The PDK used here is IHP SG13G2 with a modified .lib file: the timing, capacitance and power values were changed, while the .lef, .gds and wire RC files are unchanged. All results below are for the modified .lib, and differ from what the original PDK gives.

## src/rtl/regfile_pkg.sv

```systemverilog
// Shared register-file constants and the write-arbiter state type.
package regfile_pkg;

  localparam int unsigned REG_ADDR_W = 6;
  localparam int unsigned REG_DATA_W = 32;
  localparam int unsigned NUM_REGS   = 64;

  typedef enum logic {
    ST_INIT,
    ST_RUN
  } state_t;

endpackage

```

## src/rtl/regfile_write_arbiter_rr_arbiter.sv

```systemverilog
// Combinational round-robin arbiter: one-hot grant plus winner index.
// The search starts at rr_ptr and wraps modulo N_REQ.
module rr_arbiter #(
  parameter int unsigned N_REQ = 3,
  parameter int unsigned IDX_W = (N_REQ > 1) ? $clog2(N_REQ) : 1
) (
  input  logic [N_REQ-1:0] req,
  input  logic [IDX_W-1:0] rr_ptr,
  output logic [N_REQ-1:0] gnt,
  output logic [IDX_W-1:0] winner,
  output logic             valid
);

  int unsigned idx;

  always_comb begin
    gnt    = '0;
    winner = '0;
    valid  = 1'b0;
    idx    = 0;
    for (int unsigned off = 0; off < N_REQ; off++) begin
      idx = (32'(rr_ptr) + off) % N_REQ;
      if (!valid && req[idx]) begin
        valid    = 1'b1;
        gnt[idx] = 1'b1;
        winner   = IDX_W'(idx);
      end
    end
  end

endmodule

```

## src/rtl/regfile_write_arbiter.sv

```systemverilog
// Shares the register-file write port among N_REQ writeback sources,
// clears all registers after reset, and tracks outstanding writes.
module regfile_write_arbiter
  import regfile_pkg::*;
#(
  parameter int unsigned N_REQ          = 3,
  parameter int unsigned ADDR_W         = REG_ADDR_W,
  parameter int unsigned DATA_W         = REG_DATA_W,
  parameter int unsigned CLEAR_ON_RESET = 1,
  parameter int unsigned MASK_R0        = 1
) (
  input  logic                      clk,
  input  logic                      rst,
  input  logic [N_REQ-1:0]          req,
  input  logic [N_REQ*ADDR_W-1:0]   req_addr,
  input  logic [N_REQ*DATA_W-1:0]   req_data,
  output logic [N_REQ-1:0]          gnt,
  input  logic                      rsv_valid,
  input  logic [ADDR_W-1:0]         rsv_addr,
  output logic [NUM_REGS-1:0]       pending,
  output logic                      rf_write_enable,
  output logic [ADDR_W-1:0]         rf_write_addr,
  output logic [DATA_W-1:0]         rf_write_data,
  output logic                      init_done
);

  localparam int unsigned IDX_W = (N_REQ > 1) ? $clog2(N_REQ) : 1;

  state_t              state, state_next;
  logic [ADDR_W-1:0]   cnt;
  logic [IDX_W-1:0]    rr_ptr, win_idx;
  logic [N_REQ-1:0]    arb_gnt;
  logic                arb_valid;
  logic                grant;
  logic                win_masked;
  logic [ADDR_W-1:0]   win_addr;
  logic [DATA_W-1:0]   win_data;
  logic [NUM_REGS-1:0] pending_next;

  rr_arbiter #(
    .N_REQ (N_REQ),
    .IDX_W (IDX_W)
  ) u_rr_arbiter (
    .req    (req),
    .rr_ptr (rr_ptr),
    .gnt    (arb_gnt),
    .winner (win_idx),
    .valid  (arb_valid)
  );

  // A grant raised while rst is high would be discarded, so never show it.
  always_comb begin
    grant      = arb_valid && (state == ST_RUN) && !rst;
    gnt        = grant ? arb_gnt : '0;
    win_addr   = '0;
    win_data   = '0;
    for (int unsigned i = 0; i < N_REQ; i++) begin
      if (win_idx == IDX_W'(i)) begin
        win_addr = req_addr[i*ADDR_W +: ADDR_W];
        win_data = req_data[i*DATA_W +: DATA_W];
      end
    end
    win_masked = (MASK_R0 != 0) && (win_addr == '0);
  end

  always_comb begin
    state_next = state;
    if (state == ST_INIT && cnt == ADDR_W'(NUM_REGS - 1)) state_next = ST_RUN;
  end

  // Clear is applied before set so a same-cycle reserve wins.
  always_comb begin
    pending_next = pending;
    if (grant) pending_next[win_addr] = 1'b0;
    if (state == ST_RUN && rsv_valid && !((MASK_R0 != 0) && rsv_addr == '0))
      pending_next[rsv_addr] = 1'b1;
  end

  always_ff @(posedge clk) begin
    if (rst) begin
      state           <= (CLEAR_ON_RESET != 0) ? ST_INIT : ST_RUN;
      cnt             <= '0;
      rr_ptr          <= '0;
      pending         <= '0;
      rf_write_enable <= 1'b0;
      rf_write_addr   <= '0;
      rf_write_data   <= '0;
      init_done       <= 1'b0;
    end else begin
      state     <= state_next;
      init_done <= (state_next == ST_RUN);
      pending   <= pending_next;
      if (state == ST_INIT) begin
        rf_write_enable <= 1'b1;
        rf_write_addr   <= cnt;
        rf_write_data   <= '0;
        cnt             <= (cnt == ADDR_W'(NUM_REGS - 1)) ? '0 : cnt + 1'b1;
      end else if (grant) begin
        rf_write_enable <= !win_masked;
        rf_write_addr   <= win_addr;
        rf_write_data   <= win_data;
        rr_ptr          <= (win_idx == IDX_W'(N_REQ - 1)) ? '0 : win_idx + 1'b1;
      end else begin
        rf_write_enable <= 1'b0;
      end
    end
  end

endmodule

```

## config.mk

```make
export PLATFORM = ihp-sg13g2
export DESIGN_NAME = regfile_write_arbiter
export DESIGN_NICKNAME = d
export VERILOG_FILES = /design/src/rtl/regfile_pkg.sv /design/src/rtl/regfile_write_arbiter_rr_arbiter.sv /design/src/rtl/regfile_write_arbiter.sv
export SDC_FILE = /design/constraint.sdc
export NUM_CORES = 1
export LEC_CHECK = 0
export ABC_AREA = 1
export BUFFER_PORTS_ARGS = -buffer_cell sg13g2_buf_2
export CAP_MARGIN = 20
export CORE_MARGIN = 17
export CORE_UTILIZATION = 35
export CTS_CLUSTER_DIAMETER = 80
export DETAILED_ROUTE_END_ITERATION = 12
export GPL_TIMING_DRIVEN = 0
export LIB_FILES = /design/modified/sg13g2_stdcell_typ_1p20V_25C.lib
export MAX_ROUTING_LAYER = Metal4
export PLACE_DENSITY = 0.56
export SLEW_MARGIN = 30
export SYNTH_ARGS = -nofsm -noshare
export SYNTH_HDL_FRONTEND = slang
export SYNTH_SLANG_ARGS = --single-unit
```

## constraint.sdc

```tcl
create_clock -name clk -period 2 [get_ports clk]
set_input_delay 0.5 -clock clk [delete_from_list [all_inputs] [get_ports clk]]
set_output_delay 0.5 -clock clk [all_outputs]
set_load 0.02 [all_outputs]
```

## ihp-sg13g2_excerpts/config.mk

```make
# Excerpt of ihp-sg13g2/config.mk
# A value set with ?= is a default, which the design's own settings replace.
export DONT_USE_CELLS += \
sg13g2_lgcp_1 \
sg13g2_sighold \
sg13g2_slgcp_1 \
sg13g2_dfrbp_2
export CORE_MARGIN ?= 17.5
export PLACE_DENSITY ?= 0.65
export MIN_ROUTING_LAYER    ?= Metal2
export MAX_ROUTING_LAYER    ?= Metal5
```

## ihp-sg13g2_excerpts/tech.lef

```lef
# Excerpt of ihp-sg13g2/lef/sg13g2_tech.lef
LAYER Metal1
  TYPE ROUTING ;
  DIRECTION HORIZONTAL ;
  PITCH 0.42 ;
  WIDTH 0.16 ;
END Metal1
LAYER Metal2
  TYPE ROUTING ;
  DIRECTION VERTICAL ;
  PITCH 0.48 ;
  WIDTH 0.20 ;
END Metal2
LAYER Metal3
  TYPE ROUTING ;
  DIRECTION HORIZONTAL ;
  PITCH 0.42 ;
  WIDTH 0.20 ;
END Metal3
LAYER Metal4
  TYPE ROUTING ;
  DIRECTION VERTICAL ;
  PITCH 0.48 ;
  WIDTH 0.20 ;
END Metal4
LAYER Metal5
  TYPE ROUTING ;
  DIRECTION HORIZONTAL ;
  PITCH 0.42 ;
  WIDTH 0.20 ;
END Metal5
# Excerpt of ihp-sg13g2/lef/sg13g2_stdcell.lef
SITE CoreSite
  CLASS CORE ;
  SIZE 0.48 BY 3.78 ;
END CoreSite
```

## ihp-sg13g2_excerpts/setRC.tcl

```tcl
# Excerpt of ihp-sg13g2/setRC.tcl
# Resistance in kohm and capacitance in pF, per um of wire. Final timing uses extracted values instead.
set_layer_rc -layer Metal2 -resistance 2.53519E-03 -capacitance 1.69121E-04
set_layer_rc -layer Metal3 -resistance 1.54329E-03 -capacitance 1.82832E-04
set_layer_rc -layer Metal4 -resistance 6.31424E-04 -capacitance 1.66454E-04
set_layer_rc -layer Metal5 -resistance 6.84051E-04 -capacitance 8.57431E-05
set_wire_rc -signal -resistance 2.07259E-03 -capacitance 1.73072E-04
set_wire_rc -clock -resistance 2.48603E-03 -capacitance 1.44812E-04
```

## ihp-sg13g2_excerpts/modified/cells.lib

```liberty
/* modified .lib (not the original values) */
/* An excerpt, not the whole library; the values are the modified ones that the flow read. Cells:
   for some kinds of gate, the type with the most instances after synthesis of run 1. It also covers
   part of the worst setup path after synthesis of run 1. Delay tables are given for some arcs of
   that path, cut to the rows and columns near its slews and loads. Further tables are examples,
   with their first few index points only. Other cells, attributes and tables are omitted. */
/* /design/modified/sg13g2_stdcell_typ_1p20V_25C.lib (modified) */
library (sg13g2_stdcell_typ_1p20V_25C) {
  delay_model : table_lookup;
  capacitive_load_unit (1,pf);
  leakage_power_unit : "1pW";
  time_unit : "1ns";
  voltage_unit : "1V";
  nom_voltage : 1.2;
  power_lut_template (POWER_7x7ds1) {
    variable_1 : input_transition_time;
    variable_2 : total_output_net_capacitance;
  }
  lu_table_template (TIMING_DELAY_7x7ds1) {
    variable_1 : input_net_transition;
    variable_2 : total_output_net_capacitance;
  }
  power_lut_template (passive_POWER_7x1ds1) {
    variable_1 : input_transition_time;
  }
  cell (sg13g2_a21oi_1) {
    area : 9.072;
    cell_leakage_power : 109.898;
    pin (Y) {
      direction : "output";
      function : "!((A1*A2)+B1)";
      max_capacitance : 0.3;
      timing () {
        related_pin : "A1";
        timing_sense : negative_unate;
        timing_type : combinational;
        cell_rise (TIMING_DELAY_7x7ds1) {
          index_1 ("0.0186, 0.0966, 0.174");
          index_2 ("0.001, 0.0234");
          values ( \
            "0.0426883, 0.16262", \
            "0.0661095, 0.192157", \
            "0.0789303, 0.216991" \
          );
        }
      }
    }
    pin (A1) {
      direction : "input";
      capacitance : 0.00319476;
    }
    pin (A2) {
      direction : "input";
      capacitance : 0.00323246;
    }
    pin (B1) {
      direction : "input";
      capacitance : 0.00305099;
    }
  }
  cell (sg13g2_buf_1) {
    area : 7.2576;
    cell_leakage_power : 138.999;
    pin (X) {
      direction : "output";
      function : "A";
      max_capacitance : 0.3;
    }
    pin (A) {
      direction : "input";
      capacitance : 0.00226339;
    }
  }
  cell (sg13g2_buf_8) {
    area : 23.5872;
    pin (X) {
      direction : "output";
      function : "A";
      max_capacitance : 2.4;
      timing () {
        related_pin : "A";
        timing_sense : positive_unate;
        timing_type : combinational;
        cell_fall (TIMING_DELAY_7x7ds1) {
          index_1 ("0.0186, 0.0966");
          index_2 ("0.001, 0.1872, 0.312");
          values ( \
            "0.0832139, 0.169731, 0.216879", \
            "0.132261, 0.220375, 0.267602" \
          );
        }
      }
    }
    pin (A) {
      direction : "input";
      capacitance : 0.00856578;
    }
  }
  cell (sg13g2_dfrbpq_1) {
    area : 48.9888;
    cell_leakage_power : 444.149;
    pin (Q) {
      direction : "output";
      function : "IQ";
      max_capacitance : 0.3;
      timing () {
        related_pin : "CLK";
        timing_sense : non_unate;
        timing_type : rising_edge;
        cell_rise (TIMING_DELAY_7x7ds1) {
          index_1 ("0.0186, 0.0966");
          index_2 ("0.001, 0.0234, 0.039");
          values ( \
            "0.151623, 0.214909, 0.256926", \
            "0.188067, 0.251911, 0.29404" \
          );
        }
      }
    }
    pin (CLK) {
      direction : "input";
      capacitance : 0.00335131;
      internal_power () {
        rise_power (passive_POWER_7x1ds1) {
          index_1 ("0.0186, 0.0966");
          values ( \
            "0.00905838, 0.00874161" \
          );
        }
      }
    }
    pin (D) {
      direction : "input";
      capacitance : 0.00171774;
    }
    pin (RESET_B) {
      direction : "input";
      capacitance : 0.00615486;
    }
    ff (IQ,IQN) {
      clear : "RESET_B'";
      clocked_on : "CLK";
      next_state : "D";
    }
  }
  cell (sg13g2_inv_1) {
    area : 5.4432;
    cell_leakage_power : 47.8824;
    pin (Y) {
      direction : "output";
      function : "!(A)";
      max_capacitance : 0.3;
      timing () {
        related_pin : "A";
        timing_sense : negative_unate;
        timing_type : combinational;
        cell_rise (TIMING_DELAY_7x7ds1) {
          index_1 ("0.0186, 0.0966");
          index_2 ("0.001, 0.0234");
          values ( \
            "0.0191252, 0.0789541", \
            "0.0370451, 0.118462" \
          );
        }
        cell_fall (TIMING_DELAY_7x7ds1) {
          index_1 ("0.0186, 0.0966, 0.174");
          index_2 ("0.001, 0.0234");
          values ( \
            "0.0184919, 0.0670978", \
            "0.0369063, 0.109601", \
            "0.0468783, 0.141262" \
          );
        }
      }
    }
    pin (A) {
      direction : "input";
      capacitance : 0.00301082;
    }
  }
  cell (sg13g2_nand2_1) {
    area : 7.2576;
    cell_leakage_power : 99.9321;
    pin (Y) {
      direction : "output";
      function : "!(A*B)";
      max_capacitance : 0.3;
      internal_power () {
        related_pin : "B";
        rise_power (POWER_7x7ds1) {
          index_1 ("0.0186, 0.0966, 0.174");
          index_2 ("0.001, 0.0234");
          values ( \
            "0.00224424, 0.00241398", \
            "0.00206872, 0.00225736", \
            "0.00220257, 0.00218641" \
          );
        }
      }
    }
    pin (A) {
      direction : "input";
      capacitance : 0.0032611;
    }
    pin (B) {
      direction : "input";
      capacitance : 0.00336528;
    }
  }
  cell (sg13g2_nand2_2) {
    area : 10.8864;
    pin (Y) {
      direction : "output";
      function : "!(A*B)";
      max_capacitance : 0.6;
      timing () {
        related_pin : "A";
        timing_sense : negative_unate;
        timing_type : combinational;
        cell_rise (TIMING_DELAY_7x7ds1) {
          index_1 ("0.0186, 0.0966");
          index_2 ("0.001, 0.0468");
          values ( \
            "0.0157425, 0.0667537", \
            "0.0300084, 0.099601" \
          );
        }
        cell_fall (TIMING_DELAY_7x7ds1) {
          index_1 ("0.0186, 0.0966");
          index_2 ("0.001, 0.0468");
          values ( \
            "0.0213744, 0.098935", \
            "0.0374714, 0.130811" \
          );
        }
      }
    }
    pin (A) {
      direction : "input";
      capacitance : 0.00631853;
    }
    pin (B) {
      direction : "input";
      capacitance : 0.00645584;
    }
  }
  cell (sg13g2_nand3_1) {
    area : 9.072;
    pin (Y) {
      direction : "output";
      function : "!(A*B*C)";
      max_capacitance : 0.3;
      timing () {
        related_pin : "C";
        timing_sense : negative_unate;
        timing_type : combinational;
        cell_fall (TIMING_DELAY_7x7ds1) {
          index_1 ("0.0186, 0.0966");
          index_2 ("0.001, 0.0234");
          values ( \
            "0.0440063, 0.148235", \
            "0.0638275, 0.172298" \
          );
        }
      }
    }
    pin (A) {
      direction : "input";
      capacitance : 0.00325414;
    }
    pin (B) {
      direction : "input";
      capacitance : 0.00340072;
    }
    pin (C) {
      direction : "input";
      capacitance : 0.00336646;
    }
  }
  cell (sg13g2_nor2_1) {
    area : 7.2576;
    cell_leakage_power : 66.3388;
    pin (Y) {
      direction : "output";
      function : "!(A+B)";
      max_capacitance : 0.3;
    }
    pin (A) {
      direction : "input";
      capacitance : 0.00325353;
    }
    pin (B) {
      direction : "input";
      capacitance : 0.00312339;
    }
  }
  cell (sg13g2_nor3_1) {
    area : 9.072;
    pin (Y) {
      direction : "output";
      function : "!(A+B+C)";
      max_capacitance : 0.3;
      timing () {
        related_pin : "C";
        timing_sense : negative_unate;
        timing_type : combinational;
        cell_rise (TIMING_DELAY_7x7ds1) {
          index_1 ("0.0186, 0.0966, 0.174");
          index_2 ("0.001, 0.0234");
          values ( \
            "0.0566191, 0.26358", \
            "0.0823258, 0.29388", \
            "0.0992896, 0.325116" \
          );
        }
      }
    }
    pin (A) {
      direction : "input";
      capacitance : 0.00322175;
    }
    pin (B) {
      direction : "input";
      capacitance : 0.00323382;
    }
    pin (C) {
      direction : "input";
      capacitance : 0.00310167;
    }
  }
  cell (sg13g2_o21ai_1) {
    area : 9.072;
    cell_leakage_power : 122.841;
    pin (Y) {
      direction : "output";
      function : "!((A1+A2)*B1)";
      max_capacitance : 0.3;
      timing () {
        related_pin : "A1";
        timing_sense : negative_unate;
        timing_type : combinational;
        cell_rise (TIMING_DELAY_7x7ds1) {
          index_1 ("0.0186, 0.0966");
          index_2 ("0.001, 0.0234");
          values ( \
            "0.0501311, 0.16772", \
            "0.0715112, 0.192024" \
          );
        }
      }
      internal_power () {
        related_pin : "B1";
        rise_power (POWER_7x7ds1) {
          index_1 ("0.0186, 0.0966");
          index_2 ("0.001, 0.0234");
          values ( \
            "0.00177792, 0.00231708", \
            "0.00161691, 0.00206929" \
          );
        }
      }
    }
    pin (A1) {
      direction : "input";
      capacitance : 0.00350641;
    }
    pin (A2) {
      direction : "input";
      capacitance : 0.00347422;
    }
    pin (B1) {
      direction : "input";
      capacitance : 0.00333802;
    }
  }
  cell (sg13g2_tiehi) {
    area : 7.2576;
    cell_leakage_power : 61.5501;
    pin (L_HI) {
      direction : "output";
      function : "1";
    }
  }
}
```

The following results are with the modified .lib, not the original.
* Word-level counts from Yosys, hierarchy flattened *
Index checks and enable logic that the tools add are counted.
W data, S select, Z words.

storage, ports and cells
  bits in registers = 112
  bits in latches = 0
  bits in writable memories = 0
  memory bits (read-only) = 0
  input port bits = 126
  output and inout port bits = 107
  word-level logic and storage cells = 96
  memories = 0

cells by class
  add/sub/neg operators = 4
  $mul = 0
  divide/modulo/power cells = 3
  order comparisons = 10
  equal/unequal tests = 4
  shifts and indexed selects = 0
  multiplexer cells = 40
  bitwise operators = 6
  reduce and logical (&&, ||, !) cells = 22

operator list
  cell                     number
  $mux W64                 2
  $ge A32 B1 Y1 const B    3
  $lt A32 B3 Y1 const B    3
  $mux W32                 3
  $and A64 B64 Y64         1
  $mod A32 B2 Y32 const B  2
  $not A64 Y64             1
  $or A64 B64 Y64          1
  $mux W6                  6
  $mod A2 B2 Y32 const B   1
  $lt A6 B7 Y1 const B     2
  $mux W1                  13
  $demux W1 S6             2
  $ge A6 B1 Y1 const B     2
  $logic_and A1 B1 Y1      12
  $logic_not A6 Y1         2
  $mux W3                  4
  $mux W2                  4
  $add A6 B1 Y6 const B    1
  $bmux W1 S2              3
  $demux W1 S2             3
  $eq A6 B6 Y1 const B     1
  $or A3 B3 Y3             2
  $logic_not A1 Y1         5
  other kinds (10)         10

* Depth between registers and ports, before layout *
Gate-level depths: netlist of run 1.

  depth in word-level cells = 23
  depth in mapped cells = 21
  gate-level depth less buffers = 20

* Modules after synthesis *
A second synthesis of run 1 with hierarchy kept.

unflattened totals
  cells, all modules = 779
  area, all modules = 11180.2 µm²

modules (own cells, without submodules)
  module                 instances  cells an instance  area each (µm²)  seq. area each (µm²)
  regfile_write_arbiter  1          739                10846.3          5486.7
  rr_arbiter             1          40                 333.8            0.0

* Worst setup path after synthesis of run 1 *
Ideal clock, no wire load.

  kind = input to output
  start point = input req[2]
  end point = output gnt[0]
  arrival time = 1.249 ns
  data required time = 1.500 ns
  slack = 0.251 ns
  stages on the path = 11
  buffers on the path = 1
  cell sequence = nand3_1 nand2_1 inv_2 nand2_2 inv_1 nand3_1 nand2_1 inv_1 nand2_2 buf_8 nor3_1

on the way
  word-level cells in the longest chain between the ends = 12
  elaborated cells on any way between the ends = 21
  those cells by class = mux: 13; bitwise: 2; reduce/logical: 6

RTL lines
  item                              RTL line                                RTL
  start: declaration                regfile_write_arbiter.sv:14             input logic [N_REQ-1:0] req,
  $bmux W1 S2                       regfile_write_arbiter_rr_arbiter.sv:23  if (!valid && req[idx]) begin
  $mux W1 (implied by the code)     regfile_write_arbiter_rr_arbiter.sv:23
  $mux W1                           regfile_write_arbiter_rr_arbiter.sv:23
  $logic_not A1 Y1                  regfile_write_arbiter_rr_arbiter.sv:23
  $logic_and A1 B1 Y1               regfile_write_arbiter_rr_arbiter.sv:23
  $mux W1                           regfile_write_arbiter_rr_arbiter.sv:23
  $logic_not A1 Y1                  regfile_write_arbiter_rr_arbiter.sv:23
  $logic_and A1 B1 Y1               regfile_write_arbiter_rr_arbiter.sv:23
  $mux W1                           regfile_write_arbiter_rr_arbiter.sv:23
  $logic_and A1 B1 Y1 (2 in a row)  regfile_write_arbiter.sv:53             grant = arb_valid && (state == ST_RUN) && !rst;
  $mux W3 *                         regfile_write_arbiter.sv:54             gnt = grant ? arb_gnt : '0;
  end: declaration                  regfile_write_arbiter.sv:17             output logic [N_REQ-1:0] gnt,

Mark *: on every way between the ends. The rest lies on a longest branch, timed or not. The select of a mux whose other input is x is not followed.

* Worst setup path after layout of run 1 *
  start point = register rr_ptr[1]
  end point = output gnt[0]

on the way
  word-level cells in the longest chain between the ends = 13
  elaborated cells on any way between the ends = 41
  those cells by class = add/sub: 2; div: 3; order compare: 6; mux: 19; bitwise: 2; reduce/logical: 9

RTL lines
  item                                                                      RTL line                      RTL
  start: declaration                                                        regfile_write_arbiter.sv:31   logic [IDX_W-1:0] rr_ptr, win_idx;
  start signal: assignment                                                  regfile_write_arbiter.sv:102  rr_ptr <= (win_idx == IDX_W'(N_REQ - 1)) ? '0 : win_idx + 1'b1;
  parallel branches: the longest is 12 deep, another holds $mod A32 B2 Y32  --
  $mux W3 *                                                                 regfile_write_arbiter.sv:54

Every way passes the cells marked *. The select of a mux whose other input is x is not followed.

* Use of the excerpt's cells after synthesis of run 1 *
instances and area
  cell              number  area of all instances (µm²)
  nand2_1           292     2119.2
  dfrbpq_1          112     5486.7
  inv_1             75      408.2
  nand3_1           65      589.7
  o21ai_1           64      580.6
  a21oi_1           62      562.5
  buf_1             25      181.4
  nor2_1            25      181.4
  nand2_2           16      174.2
  nor3_1            7       63.5
  buf_8             2       47.2
  tiehi             1       7.3
  other types (13)  69      774.7
  all cells         815     11176.7

* Slew, load and delay along the worst setup path after synthesis of run 1 *
Ideal clock, no wire load.

start of the path
  kind = input to output
  arrival at the input port = 0.5000 ns

arcs
  cell     pins    edge in and out  input slew (ns)  fanout  load capacitance (pF)  cell delay (ns)  output arrival (ns)
  nand3_1  C -> Y  rise -> fall     0.0000           2       0.0065                 0.0645           0.5645
  nand2_1  B -> Y  fall -> rise     0.0678           1       0.0061                 0.0459           0.6104
  inv_2    A -> Y  rise -> fall     0.0363           1       0.0062                 0.0261           0.6365
  nand2_2  A -> Y  fall -> rise     0.0176           3       0.0129                 0.0287           0.6653
  inv_1    A -> Y  rise -> fall     0.0360           1       0.0032                 0.0280           0.6932
  nand3_1  A -> Y  fall -> rise     0.0186           1       0.0033                 0.0248           0.7180
  nand2_1  A -> Y  rise -> fall     0.0301           1       0.0030                 0.0323           0.7503
  inv_1    A -> Y  fall -> rise     0.0246           1       0.0064                 0.0354           0.7857
  nand2_2  A -> Y  rise -> fall     0.0327           5       0.0239                 0.0645           0.8502
  buf_8    A -> X  fall -> fall     0.0638           10      0.0374                 0.1288           0.9789
  nor3_1   C -> Y  fall -> rise     0.0407           2       0.0231                 0.2696           1.2486

at the end point
  arrival time = 1.2486 ns
  data required time = 1.5000 ns
  slack = 0.2514 ns

The following results are with the modified .lib, not the original.
==> impl_metrics.py, run 1 <==
metrics = {
    "floorplanning": {
        "fp-row-count": 46,
        "initial_core_util_pct": 36.10,
        "die-area_um2": 45240,
        "n_tap_cell": 0,
        "die_h_um": 212.7,
        "die_w_um": 212.7,
        "core_area_um2": 30960,
        "ioPinCount": 233,
    },
    "logic_synthesis": {
        "syn_area_um2": 11180,
        "yosys.area.top_type": "dfrbpq_1",
        "syn_inst": 815,
        "ys_types": 25,
        "synthTopCellsByArea": "dfrbpq_1, nand2_1, nand3_1",
        "yosysWarningCount": 1,
        "postSynthAreaPerCell_um2": 13.71,
        "ys_seq_area_share_pct": 49.09,
        "synth.top_cell.area_share_pct": 49.09,
        "ys_ff_latch": 112,
    },
    "finish": {
        "layout_commonest_cell": "nand2_1",
        "drive_above_1_share_pct": 27.36,
        "multiInputGateArea_um2": 4835,
        "diodes": 0,
        "nFillCells": 1918,
        "regArea_um2": 5492,
        "layout.nets": 1367,
        "final_util_pct": 50.35,
        "area_growth_pct": 39.50,
        "instances_no_fill": 1239,
        "layout_common_cells": "nand2_1, buf_2, tiehi, dfrbpq_1",
    },
    "timing": {
        "finalHoldViolations": 0,
        "slew_headroom_pct": 71.50,
        "clock_skew_ps": 6.149,
        "max_freq_mhz": 477.1,
        "rsz0062_at_grt": "true",
        "fanout_violations": 1,
        "tightest_slew_ps": 714.7,
        "period_needed_ps": 2096,
        "setup_ws_ps": -96.19,
        "min_period_over_period_pct": 104.8,
        "report.final.slew_viol_count": 0,
        "setup_viol": 1,
    },
    "power_and_ir_drop": {
        "powerDensity_nw_per_um2": 318.4,
        "finalPower_mw": 4.964,
        "ir_drop_uv": 7344,
        "p_leak_nw": 1099,
    },
    "grt": {
        "grt_pass1_wl_um": 49520,
        "grt_pass1_vias": 6814,
        "grt_use_total_pct": 13.77,
        "grt_max_degree": 17,
        "antenna_found_initial": 0,
        "overflow": 0,
    },
    "clock_tree": {
        "clk_pin_slew_ps": 50,
        "root_buffer": "buf_8",
        "cts_tree": "built",
        "cts_sinks": 112,
        "htreeDepth": 4,
        "hold_buffers": 0,
        "clockBufferDepth": 2,
        "clkLatencyLatePin_ps": 410,
        "cts_buffers": 17,
    },
    "routing": {
        "vias": 6440,
        "first_iter_violations": 289,
        "antenna_left": 0,
        "drc_errors": 0,
        "via_per_inst": 5.198,
        "routed_wl_um": 33780,
        "wl_per_cell_um": 27.26,
        "firstDrtPassIters": 4,
    },
    "critical_path": {
        "setup.worst_path.start_class": "flop",
        "endpoint_kind": "output pin",
        "required_ps": 1500,
        "worst-setup-path-type": "reg -> out",
        "crit_fanout": 5,
        "arrival_ps": 1600,
    },
    "placement": {
        "preCtsSetupSlack_ps": -515.3,
        "dp_hpwl_um": 27210,
        "port-buffer-count": 228,
        "place_inst": 1183,
        "gp_congestion": 0.6330,
    },
    "flow_run": {
        "max-cap-violations": 0,
    },
    "min_path": {
        "hp-class": "reg -> reg",
    },
    "run_status": {
        "status": "complete, but fails checks",
        "violations": "fanout limit, setup timing",
    },
}
[what timing repair did]
item	4_1_cts	5_1_grt
endpoints found under the hold margin	0	0
setup buffers	31	16
setup endpoints to repair	104	85
pin swaps	12	17
gates resized for setup	26	19
[power breakdown]
group          internal, mW  switching [mW]
clock                  1.39           0.686
sequential             2.48         0.00387
combinational         0.161           0.236
[critical path: stages (launching register included)]
cell and delay (ps):
dfrbpq_2 230, inv_4 40, nand2_2 40, nand3_1 80, nand2_2 50, inv_2 20, nand3_1 30, nand2_1 50
inv_2 30, nand2_2 40, buf_8 110, buf_16 100, nor3_2 110, buf_2 140, buf_8 110
[routing by layer]
metal | track usage (%) | vias up | routed length, um
Metal1 | - | 3434 | -
Metal2 | 23.23 | 2908 | 17020
Metal3 | 17.01 | 98 | 16070
Metal4 | 0.1465 | 0 | 686
Metal5 | - | - | 0
[cell usage after synthesis, drive strengths merged]
master and number:
nor2 35, nand2b 8, a21o 1, nand2 308, nor3 8, buf 33, o21ai 64, inv 93
tiehi 1, nor2b 2, nand3 65, nand3b 1, a21oi 74, nand4 4, a221oi 6, dfrbpq 112
[final cells by class]
type	instances	area share (%)
sequential	112	35.23
multi-input combinational	576	31.01
timing repair buffer	297	18.18
tie	112	5.214
clock buffer	17	4.806
inverter	93	3.643
buffer	32	1.920
[metrics by stage]
| stage | hold WS (ps) | instance area, um2 | setup TNS (ps) |
|---|---|---|---|
| after floorplan | 257.8 | 11980 | 0 |
| after CTS | 268.7 | 15440 | -62.39 |
| after detailed placement | 267.2 | 14260 | -38100 |
| after global routing | 266.6 | 15590 | -414.7 |
| final | 276.4 | 15590 | -96.19 |
| after global placement | 264.3 | 14050 | -1022 |
[sequential cells by signal, summed over array words and instances, names as in the netlist]
| register | count |
|---|---|
| cnt | 6 |
| rf_write_enable | 1 |
| rf_write_addr | 6 |
| rf_write_data | 32 |
| rr_ptr | 2 |
| pending | 64 |
| state | 1 |
[logic make-up (layout without fill, tap and decap cells)]
family / after synthesis / in the layout / synth area share, %
other: 1 / 112 / 0.06494
AO/OA/AOI/OAI: 145 / 145 / 12.68
AND/OR/NAND/NOR: 431 / 431 / 30.42
buffers and inverters: 126 / 439 / 7.744
flip-flops: 112 / 112 / 49.09
[worst paths after layout]
check | slack [ps] | cells past startpoint | end | start
setup reg to reg | 70 | 22 | rr_ptr[0]$_SDFFE_PP0P_ | rr_ptr[1]$_SDFFE_PP0P_
hold / removal | 280 | 2 | rf_write_data[0]$_SDFFE_PP0P_ | rf_write_data[0]$_SDFFE_PP0P_
setup / recovery | -100 | 14 | gnt[0] | rr_ptr[1]$_SDFFE_PP0P_
hold reg to reg | 280 | 2 | rf_write_data[0]$_SDFFE_PP0P_ | rf_write_data[0]$_SDFFE_PP0P_
Power figures use the tool's default switching activity.
==> run 2, diff against run 1 <==
--- a/config.mk
+++ b/config.mk
@@ -19,4 +19,5 @@
 export SLEW_MARGIN = 30
 export SYNTH_ARGS = -nofsm -noshare
 export SYNTH_HDL_FRONTEND = slang
+export SYNTH_HIERARCHICAL = 1
 export SYNTH_SLANG_ARGS = --single-unit
The following results are with the modified .lib, not the original.
==> run 2 against run 1 <==
Effect of this change:
- the flow still finishes with violations (fanout limit, setup timing)
- synthesized cell count down 4.4%
- sequential cell count unchanged
- clock skew up 11 ps
- cell area up 2.8%
- power up 2.3%
- non-clock buffer count up 32
- setup slack better by 86 ps
- cell count down 1.6%
- count of clock-buffer cells in the layout unchanged
- synthesized area about the same
==> impl_metrics.py, run 2 <==
metrics = {
    "run_status": {
        "status": "complete, but fails checks",
        "violations": "fanout limit, setup timing",
    },
    "routing": {
        "drc_errors": 0,
        "routed_wl_um": 35200,
        "vias": 6637,
        "first_iter_violations": 351,
        "wl_per_cell_um": 28.87,
        "firstDrtPassIters": 4,
        "via_per_inst": 5.445,
        "antenna_left": 0,
    },
    "clock_tree": {
        "hold_buffers": 0,
        "htreeDepth": 4,
        "cts_sinks": 112,
        "cts_tree": "built",
        "clockBufferDepth": 2,
        "clk_pin_slew_ps": 50,
        "root_buffer": "buf_8",
        "clkLatencyLatePin_ps": 430,
        "cts_buffers": 17,
    },
    "critical_path": {
        "cpMaxStageDelayCell": "dfrbpq_2",
        "ff2ff_path_depth": 19,
        "worstSetupStartpoint": "rr_ptr[0]$_SDFFE_PP0P_",
        "cpMostUsedCell": "nand3_1",
        "arrival_ps": 2300,
        "worst-setup-path-type": "reg -> reg",
        "critical-path-max-stage-delay_ps": 230,
        "setup.worst_path.start_class": "flop",
        "r2r_start": "rr_ptr[0]$_SDFFE_PP0P_",
        "endpoint_kind": "flop",
        "required_ps": 2290,
        "crit_fanout": 8,
        "crit_buf_inv": 7,
        "crit_chain": "inv_4 -> nand2_2 -> nand3_1 -> nand2_2 -> nor2_2 -> nand2b_1 -> nand3_1 -> buf_8 -> buf_16 -> nor2_2 -> buf_16 -> buf_8 -> nand2_1 -> nand3_1 -> buf_2 -> nand3_1 -> buf_8 -> o21ai_1 -> a21oi_1",
        "cp.depth": 19,
        "crit_family": "buffers and inverters",
    },
    "timing": {
        "report.final.slew_viol_count": 0,
        "max_freq_mhz": 497.5,
        "clock_skew_ps": 17.22,
        "setup_ws_ps": -9.939,
        "fin_tns_setup_ps": -18.91,
        "holdWs_ps": 277.5,
        "rsz0062_at_grt": "true",
        "fanout_violations": 1,
        "min_period_over_period_pct": 100.5,
        "finalHoldViolations": 0,
        "setup_viol": 3,
        "period_needed_ps": 2010,
        "tightest_slew_ps": 971.3,
        "slew_headroom_pct": 61.26,
    },
    "floorplanning": {
        "initial_core_util_pct": 36.11,
        "fp-row-count": 46,
        "die_w_um": 212.7,
        "die_h_um": 212.7,
        "ioPinCount": 233,
        "core_area_um2": 30960,
        "die-area_um2": 45250,
        "n_tap_cell": 0,
    },
    "logic_synthesis": {
        "yosys.area.top_type": "dfrbpq_1",
        "ys_types": 26,
        "synthTopCellsByArea": "dfrbpq_1, nand2_1, o21ai_1",
        "syn_inst": 779,
        "syn_area_um2": 11180,
        "ys_seq_area_share_pct": 49.08,
        "synth_ff_type": "dfrbpq_1",
        "post-synth-top-count-cell": "nand2_1",
        "ys_ff_latch": 112,
        "postSynthAreaPerCell_um2": 14.35,
        "synth.top_cell.area_share_pct": 49.08,
        "yosysWarningCount": 4,
        "yosys-top-cells-count": "nand2_1, dfrbpq_1, o21ai_1, a21oi_1, inv_1",
    },
    "power_and_ir_drop": {
        "ir_drop_uv": 22820,
        "p_leak_nw": 1084,
        "powerDensity_nw_per_um2": 317.0,
    },
    "finish": {
        "layout.nets": 1347,
        "drive_above_1_share_pct": 28.38,
        "final_util_pct": 51.75,
        "layout_commonest_cell": "buf_2",
        "layout_common_cells": "buf_2, nand2_1, tiehi, dfrbpq_1, o21ai_1",
        "largest_reg_flops": 64,
        "largestRegisters": "pending x64, rf_write_data x32",
        "top_register": "pending",
        "instances_no_fill": 1219,
        "area_growth_pct": 43.33,
        "diodes": 0,
    },
    "placement": {
        "gp_congestion": 0.6508,
        "place_inst": 1150,
        "dp_hpwl_um": 28480,
        "port-buffer-count": 226,
        "preCtsSetupSlack_ps": -1107,
    },
    "grt": {
        "antenna_found_initial": 0,
        "grt_pass1_wl_um": 50720,
        "grt_use_total_pct": 14.08,
        "grt_pass1_vias": 6761,
        "grt_max_degree": 17,
        "overflow": 0,
    },
    "min_path": {
        "hp-class": "reg -> reg",
        "hold_path_startpoint": "rf_write_data[21]$_SDFFE_PP0P_",
        "holdPathStages": 2,
    },
    "flow_run": {
        "max-cap-violations": 0,
    },
}
[run 2: path summary, 6_finish.rpt]
check,end,slack [ps]
setup / recovery,pending[53]$_SDFF_PP0_,-10
hold / removal,rf_write_data[21]$_SDFFE_PP0P_,280
setup reg to reg,pending[53]$_SDFF_PP0_,-10
hold reg to reg,rf_write_data[21]$_SDFFE_PP0P_,280
[run 2: through the flow]
step / power (mW) / instance area (um2)
detailed placement: 2.911 / 14280
finish: 5.080 / 16020
global placement: 2.894 / 14040
CTS: 5.039 / 15490
global route: 5.239 / 16020
floorplan: 2.730 / 11990
[run 2: what timing repair did]
| action | CTS | global route |
|---|---|---|
| setup endpoints to repair | 104 | 92 |
| pin swaps | 16 | 47 |
| setup buffers | 24 | 35 |
| resized for setup | 50 | 48 |
[run 2: final cells by class]
cell class              instances  area [um2]
clock buffers                  17       749.3
multi-input cells             532        4752
inverters                      85       537.1
plain buffers                  43       517.1
repair buffers                318        3166
tie cells                     112       812.9
fillers                      1887       14940
flip-flops and latches        112        5490
[run 2: kinds of logic (layout without fill, tap and decap cells)]
| family | count (synthesis) | after routing | share of synthesized area [%] |
|---|---|---|---|
| compound gates | 203 | 203 | 17.22 |
| buf+inv | 134 | 463 | 8.845 |
| simple gates | 329 | 329 | 24.80 |
| other cells | 1 | 112 | 0.06491 |
| flops | 112 | 112 | 49.08 |
[run 2: layer usage]
| layer | track usage [%] | wire length [um] | vias to the layer above | part of all wire, % |
|---|---|---|---|---|
| Metal5 | - | 0 | - | 0 |
| Metal4 | 0.1270 | 1104 | 0 | 3.1 |
| Metal3 | 17.24 | 17010 | 138 | 48 |
| Metal2 | 23.97 | 17080 | 3022 | 49 |
| Metal1 | - | - | 3477 | - |
[run 2: worst register-to-register path: cells and delay by family (launching register included)]
kind | cells | stage delay [ps]
buf+inv | 7 | 830
simple gates | 10 | 690
flops | 1 | 230
compound gates | 2 | 160
[run 2: power breakdown]
group | internal (mW) | switching [mW]
clock network | 1.40 | 0.691
registers | 2.48 | 0.00286
logic | 0.236 | 0.271
